**src/rtl/dmem_pkg.sv**
```systemverilog
// Shared types for the data-memory load/store unit.
// Size encodings, FSM states and the wait-counter width.
package dmem_pkg;

  localparam logic [1:0] SZ_BYTE = 2'b00;
  localparam logic [1:0] SZ_HALF = 2'b01;
  localparam logic [1:0] SZ_WORD = 2'b10;

  localparam int CNT_W = 4;

  typedef enum logic {
    S_IDLE = 1'b0,
    S_WAIT = 1'b1
  } state_e;

endpackage

```
**src/rtl/dmem_be_array.sv**
```systemverilog
// Word-wide storage with per-byte write enables.
// Synchronous write, combinational read, contents not reset.
module dmem_be_array #(
  parameter int ADDR_W = 6
) (
  input  logic              clk,
  input  logic [3:0]        be,
  input  logic [ADDR_W-1:0] addr,
  input  logic [31:0]       wdata,
  output logic [31:0]       rdata
);

  logic [31:0] mem [2**ADDR_W];

  always_ff @(posedge clk) begin
    for (int i = 0; i < 4; i++) begin
      if (be[i]) begin
        mem[addr][8*i +: 8] <= wdata[8*i +: 8];
      end
    end
  end

  assign rdata = mem[addr];

endmodule

```
**src/rtl/dmem_lsu.sv**
```systemverilog
// Load/store front end with wait states over dmem_be_array.
// Define DMEM_MISALIGN_TRAP_EN to flag misaligned half/word accesses.
module dmem_lsu
  import dmem_pkg::*;
#(
  parameter int ADDR_W      = 6,
  parameter int WAIT_CYCLES = 0
) (
  input  logic              clk,
  input  logic              rst_n,
  input  logic              req_valid,
  output logic              req_ready,
  input  logic              req_we,
  input  logic [1:0]        req_size,
  input  logic              req_unsigned,
  input  logic [ADDR_W+1:0] req_addr,
  input  logic [31:0]       req_wdata,
  output logic              rsp_valid,
  output logic [31:0]       rsp_rdata,
  output logic              rsp_err
);

  localparam int AW = ADDR_W + 2;

  state_e           state;
  logic [CNT_W-1:0] cnt;
  logic             l_we;
  logic [1:0]       l_size;
  logic             l_uns;
  logic [AW-1:0]    l_addr;
  logic [31:0]      l_wdata;

  logic [1:0]  off;
  logic [3:0]  be_lane;
  logic [3:0]  be;
  logic [31:0] wlane;
  logic [31:0] rword;
  logic [31:0] rshift;
  logic [31:0] ldata;
  logic        mis;
  logic        fire;

  // Lane steering; misaligned low bits are simply dropped here.
  always_comb begin
    off     = 2'b00;
    be_lane = 4'b1111;
    wlane   = l_wdata;
    unique case (1'b1)
      (l_size == SZ_BYTE): begin
        off     = l_addr[1:0];
        be_lane = 4'b0001 << l_addr[1:0];
        wlane   = {4{l_wdata[7:0]}};
      end
      (l_size == SZ_HALF): begin
        off     = {l_addr[1], 1'b0};
        be_lane = l_addr[1] ? 4'b1100 : 4'b0011;
        wlane   = {2{l_wdata[15:0]}};
      end
      default: begin
        off     = 2'b00;
        be_lane = 4'b1111;
        wlane   = l_wdata;
      end
    endcase
  end

  assign rshift = rword >> {off, 3'b000};

  always_comb begin
    ldata = rshift;
    unique case (1'b1)
      (l_size == SZ_BYTE):
        ldata = {{24{~l_uns & rshift[7]}}, rshift[7:0]};
      (l_size == SZ_HALF):
        ldata = {{16{~l_uns & rshift[15]}}, rshift[15:0]};
      default:
        ldata = rshift;
    endcase
  end

`ifdef DMEM_MISALIGN_TRAP_EN
  assign mis = ((l_size == SZ_HALF) && l_addr[0]) ||
               (l_size[1] && (l_addr[1:0] != 2'b00));
`else
  assign mis = 1'b0;
`endif

  assign fire = (state == S_WAIT) && (cnt == '0);
  assign be   = (fire && l_we && !mis) ? be_lane : 4'b0000;

  dmem_be_array #(
    .ADDR_W(ADDR_W)
  ) u_array (
    .clk   (clk),
    .be    (be),
    .addr  (l_addr[AW-1:2]),
    .wdata (wlane),
    .rdata (rword)
  );

  always_ff @(posedge clk or negedge rst_n) begin
    if (!rst_n) begin
      state     <= S_IDLE;
      cnt       <= '0;
      req_ready <= 1'b1;
      rsp_valid <= 1'b0;
      rsp_rdata <= '0;
      rsp_err   <= 1'b0;
      l_we      <= 1'b0;
      l_size    <= SZ_BYTE;
      l_uns     <= 1'b0;
      l_addr    <= '0;
      l_wdata   <= '0;
    end else begin
      rsp_valid <= 1'b0;
      unique case (state)
        S_IDLE: begin
          if (req_valid) begin
            l_we      <= req_we;
            l_size    <= req_size;
            l_uns     <= req_unsigned;
            l_addr    <= req_addr;
            l_wdata   <= req_wdata;
            cnt       <= CNT_W'(WAIT_CYCLES);
            state     <= S_WAIT;
            req_ready <= 1'b0;
          end
        end
        S_WAIT: begin
          if (cnt != '0) begin
            cnt <= cnt - CNT_W'(1);
          end else begin
            state     <= S_IDLE;
            req_ready <= 1'b1;
            rsp_valid <= 1'b1;
            rsp_err   <= mis;
            rsp_rdata <= (l_we || mis) ? 32'h0 : ldata;
          end
        end
        default: state <= S_IDLE;
      endcase
    end
  end

endmodule

```
**config.mk**
```make
export PLATFORM = ihp-sg13g2
export DESIGN_NAME = dmem_lsu
export DESIGN_NICKNAME = d
export VERILOG_FILES = /design/src/rtl/dmem_pkg.sv /design/src/rtl/dmem_be_array.sv /design/src/rtl/dmem_lsu.sv
export SDC_FILE = /design/constraint.sdc
export NUM_CORES = 2
export LEC_CHECK = 0
export BUFFER_PORTS_ARGS = -buffer_cell sg13g2_buf_2
export CAP_MARGIN = 20
export CORE_ASPECT_RATIO = 1.1
export CORE_MARGIN = 20
export CORE_UTILIZATION = 30
export DETAILED_ROUTE_END_ITERATION = 6
export SYNTH_ARGS = -nofsm -noshare
export SYNTH_HDL_FRONTEND = slang
export SYNTH_SLANG_ARGS = --single-unit
```
**constraint.sdc**
```tcl
create_clock -name clk -period 5.2 [get_ports clk]
set_input_delay 0.52 -clock clk [delete_from_list [all_inputs] [get_ports clk]]
set_output_delay 0.52 -clock clk [all_outputs]
set_load 0.005 [all_outputs]
```
# Word-level counts from Yosys, hierarchy flattened
# Memory sizes are Yosys's and may differ from the RTL's.
# Cells that the tools add are included.
# word_totals
ramBits,2048
register_bits,83
n_memories,1
# memory_table
name,depth,width,read_ports,rd_clocked_by_memory_dff,write_ports,line_no,text
u_array.mem,64,32,1,0,1,dmem_be_array.sv:13,logic [31:0] mem [2**ADDR_W];
# op_classes
n_eq_ne,4
shift,2
n_addsub,1
n_mux,26
n_bitwise,5
reduce_logical,9
# op_table
operator,n
$pmux W32 S2,2
$mux W32,1
$shr A32 B5 Y32,1
$mux W4,4
$pmux W4 S2,2
$mux W1,14
$reduce_and A2 Y1,4
$logic_not A4 Y1,1
$ne A2 B2 Y1 const B,2
$pmux W1 S2,2
$pmux W2 S2,1
$reduce_bool A4 Y1,1
$shl A1 B2 Y4 const A,1
$sub A4 B1 Y4 const B,1
$not A1 Y1,3
$and A1 B1 Y1,2
$eq A2 B1 Y1 const B,1
$logic_and A1 B1 Y1,2
$logic_not A2 Y1,1
$ne A2 B1 Y1 const B,1

# Logic depth before layout (Yosys ltp)
# depth
depth_word,6
depth_mapped,16
depth_no_buf,9

# Hierarchy
# Synthesis repeated with hierarchy kept, for this count alone.
# unflattened
cells_unflattened,7689
hier_area_um2,186890.3
# modules_own_cells
mod,area_per_inst_um2,n_inst,cells_each,seq_area_each_um2
dmem_be_array,179067.2,1,7270,100329.1
dmem_lsu,7823.1,1,419,4066.1

# Worst setup path before layout
# No wires, ideal clock.
# synth_path
path_kind,register -> register
start,reg l_addr[4]
end,reg rsp_rdata[16]
setup_slack_ns,3.372
setup_ns,0.132
path_stages_with_launch,15
t_arrival_ns,1.696
path_cell_list,dfrbpq_1 -> buf_16 -> buf_16 -> buf_16 -> mux4_1 -> nand3_1 -> nand4_1 -> a21o_1 -> nor4_2 -> a221oi_1 -> buf_4 -> nor4_2 -> buf_8 -> buf_16 -> a22oi_1
# synth_via
elab_chain_cells,5
# synth_lines
item,line_no,text
from (decl),dmem_lsu.sv:30,logic [AW-1:0] l_addr;
from (signal assigned),dmem_lsu.sv:122,l_addr <= req_addr;
$mem_v2 Z64 W32 *,-,
$shr A32 B5 Y32 *,dmem_lsu.sv:67,"assign rshift = rword >> {off, 3'b000};"
$and A1 B1 Y1 (on tied branches),"dmem_lsu.sv:75, dmem_lsu.sv:73",
$pmux W32 S2 *,dmem_lsu.sv:71,unique case (1'b1)
$mux W32 *,dmem_lsu.sv:137,rsp_rdata <= (l_we || mis) ? 32'h0 : ldata;
to (signal assigned),dmem_lsu.sv:137,
to (decl),dmem_lsu.sv:19,"output logic [31:0] rsp_rdata,"
# Every way passes the cells marked *; elsewhere a longest branch is shown, timed or not.
# A chain may end at the register's enable or synchronous reset.

# Worst setup path in the final report
# layout_path
start,reg l_addr[3]
end,reg rsp_rdata[28]
# The elaborated chain is that of the path after synthesis.

==> flow_summary_export.csv <==
group,metric,value,unit
setup_path,cp-end-kind,"register",
timing,worst-slew-pin-transition,1366,ps
place,place_congestion,0.5121,
global_route,grt_first_pass_wirelength,666200,µm
layout,area_growth_syn_to_layout,15.61,%
layout,drive_above_1_share,4.562,%
layout,layout.cells.non_filler,12080,
clocking,clock_tree.htree_level_count,6,
timing,timing.slew.headroom,45.52,%
setup_path,critical-path-top-delay-family,"buffers and inverters",
clocking,clockBufferDepth,4,
clocking,cts_bufs_inserted,348,
drt,drt-wirelength-per-cell,39.26,µm
outcome,outcome,"finished with violations",
setup_path,arrival,4180,ps
place,numPlacedInstances,11700,
place,io_buffer_count,80,
floorplanning,floorplan.initialDensity,30.18,%
clocking,post-cts-setup-buffer-count,0,
run,drv.max_cap_violation_count,0,
timing,final-setup-viol-count,0,
setup_path,worst_path_required_time,5540,ps
pwr,power.leakage,26.02,µW
yosys,yosys.cell_types.count,37,
setup_path,cp.buffers_inverters,6,
yosys,synthesis_stage_register_bit_count,2131,
yosys,postSynthAreaPerCell,19.51,µm²
yosys,mapped_cells,9430,
floorplanning,die_width,786.6,µm
timing,worst_case_setup_margin_in_the_final_layout,1358,ps
floorplanning,design.portCount,82,
global_route,initial_antenna_violation_count,5,
clocking,cts.root.buffer_cell,"sg13g2_buf_16",
setup_path,critPathMaxFanout,8,
yosys,synth.yosys.seq_area_share,56.76,%
timing,rsz0062_at_grt,"no",
setup_path,cp_common_cell,"sg13g2_buf_1",
place,worst_slack_placed,1535,ps
setup_path,cpPeakStageDelay,490,ps
drt,vias_per_cell,6.632,
drt,dr_iter_0_viols,6166,
hold_path,min-delay-path-class,"input pin to register",
timing,final_min_period_over_clock_period,73.88,%
yosys,synthFlopType,"sg13g2_dfrbpq_1",
clocking,clk_latency,480,ps
timing,totalNegativeSetupSlack,0,ps
pwr,vdd_ir_drop_max,11.95,mV
global_route,grt_remaining_overflow,0,
layout,layout.nets,12090,
layout,final_util,34.90,%
global_route,via_count_of_the_first_global_routing_pass,77940,
timing,timing.final.crit_period,3842,ps
floorplanning,core_region_area,0.6094,mm²
floorplanning,die_height,861.3,µm
layout,post-route-cell-area,0.2127,mm²
place,dp.final_hpwl,363000,µm
clocking,clock_transition_time_at_the_flip_flop_clock_pins_of_the_worst_setup_and_hold_paths,30,ps
clocking,cts_resized,0,
floorplanning,floorplan.rows,216,
setup_path,critPathLaunchType,"register",
drt,drt_drc_violations_left,0,
setup_path,timing.critical_path.cells,"buf_2 -> buf_1 -> nor2b_1 -> buf_2 -> buf_1 -> buf_1 -> a21oi_1 -> a21o_1 -> nor4_2 -> a221oi_1 -> nor4_2 -> buf_1 -> a22oi_1",
setup_path,timing_worst_setup_path_type,"register to register",
yosys,synth.yosys.warnings,1,
timing,clock.fmax,260.3,MHz
floorplanning,dieArea,0.6775,mm²
outcome,failing_checks,"max-fanout violations",
timing,timing_max_transition_violations_final,0,
global_route,pin_count_of_the_biggest_net_entering_global_routing,17,
drt,detailroute.via_count,80120,
yosys,netlist_area,0.1840,mm²
pwr,power.density_cell_area,302.1,mW/mm²
clocking,clock-sinks,2131,
clocking,cts_hold_buf,0,
setup_path,timing.critical_path.slowest_stage_cell,"sg13g2_nor2b_1",
place,placed_area,0.1953,mm²
floorplanning,tap_cell_count,0,
drt,postRouteWirelength,474300,µm
timing,fanout_violations,1,
clocking,tritoncts,"done",
timing,clock-skew-final,30.94,ps
drt,antenna_left,0,
timing,hold_violations,0,
drt,drt-pass1-iter-count,5,
global_route,gr-usage-all-layers,8.662,%
## kinds of logic (layout without fill, tap and decap cells)
kind of cell / after synthesis / in the layout / share of synthesized area (%)
simple gates: 2600 / 2600 / 11.51
other cells: 2 / 2052 / 0.007892
compound gates: 2517 / 2517 / 13.61
mux: 982 / 982 / 10.46
buf+inv: 1198 / 1798 / 7.656
flops: 2131 / 2131 / 56.76
## cells in the final DEF (no fill, tap or decap), types with 21 or more instances in the layout
cell type           n
sg13g2_a21o_1      96
sg13g2_mux4_1      71
sg13g2_nand3b_1    22
sg13g2_nor3_1     221
sg13g2_nor2_1    1091
sg13g2_tiehi     2048
sg13g2_mux2_1     911
sg13g2_a21oi_1   1140
sg13g2_and2_1     108
sg13g2_dfrbpq_1  2131
sg13g2_nand2_1    586
sg13g2_nand3_1    220
sg13g2_and4_1      24
sg13g2_a221oi_1   165
sg13g2_and3_1      21
sg13g2_nand4_1    126
sg13g2_o21ai_1    580
sg13g2_a22oi_1    536
sg13g2_inv_1       39
sg13g2_nand2b_1    49
sg13g2_nor2b_1     87
sg13g2_buf_2      147
sg13g2_buf_16     382
sg13g2_buf_1     1217
## worst paths after layout
| check | startpoint | end | slack [ps] | cells after the start |
|---|---|---|---|---|
| worst min-delay path | req_wdata[17] | l_wdata[17]$_DFFE_PN0P_ | 230 | 2 |
| worst max register to register | l_addr[3]$_DFFE_PN0P_ | rsp_rdata[28]$_DFFE_PN0P_ | 1360 | 13 |
| worst min register to register | u_array.mem[58][29]$_DFFE_PP_ | u_array.mem[58][29]$_DFFE_PP_ | 280 | 2 |
| min in group asynchronous | rst_n | rsp_rdata[5]$_DFFE_PN0P_ | 330 | 1 |
| worst max-delay path | l_addr[3]$_DFFE_PN0P_ | rsp_rdata[28]$_DFFE_PN0P_ | 1360 | 13 |
| max in group asynchronous | rst_n | l_wdata[12]$_DFFE_PN0P_ | 3800 | 5 |
## Yosys cell counts, drive strengths merged, types with 40 or more instances
cell    number  area share, %
mux2       911            9.0
nand2b      49           0.24
a21o        96           0.66
a21oi     1140            5.6
nor2      1097            4.3
a22oi      536            3.2
nor3       221            1.1
a221oi     165            1.3
inv         40           0.12
dfrbpq    2131             57
mux4        71            1.5
o21ai      580            2.9
nand4      126           0.75
nand3      220            1.1
nor2b       88           0.44
buf       1154            7.5
nand2      586            2.3
and2       108           0.53
## layer usage
metal / wire [µm] / global-route usage, % / share of wire (%) / up-vias
Metal4: 32330 / 0.5652 / 6.8 / 110
Metal3: 211400 / 14.05 / 45 / 3232
Metal5: 2105 / 0.08998 / 0.44 / -
Metal1: - / - / - / 38240
Metal2: 228400 / 20.55 / 48 / 38540
## worst reg2reg max path, delay by kind of cell, from the launching register on
family,cells,stage delay [ps]
compound gates,4,720
simple gates,3,1270
flops,1,210
buf+inv,6,1520
## through the flow
step	power, µW	hold WS [ps]
3_5_place_dp	48020	273.9
4_1_cts	63910	59.06
6_report	64250	227.3
5_1_grt	66400	20.29
2_1_floorplan	41740	260.4
3_3_place_gp	47820	269.4
## sequential cells by signal (all words and copies together) (netlist names)
| register | flops |
|---|---|
| l_we | 1 |
| cnt | 4 |
| l_wdata | 32 |
| l_addr | 8 |
| req_ready | 1 |
| u_array.mem | 2048 |
| l_size | 2 |
| rsp_valid | 1 |
| l_uns | 1 |
| state | 1 |
| rsp_rdata | 32 |
## report_power, final
part	switching, µW	internal [µW]
Clock	5340	10700
Sequential	2110	29500
Combinational	11200	5360
Total	18700	45600
## area by class of cell
cell class              instances  area, µm²
tie cells                    2049      14870
flip-flops and latches       2131     104400
repair buffers               1376      10370
clock buffers                 382      17330
inverters                      40      223.2
fillers                     37930     396800
multi-input cells            6099      65460
diodes                          3      16.33
No activity file was read; power rests on OpenSTA's default activity.
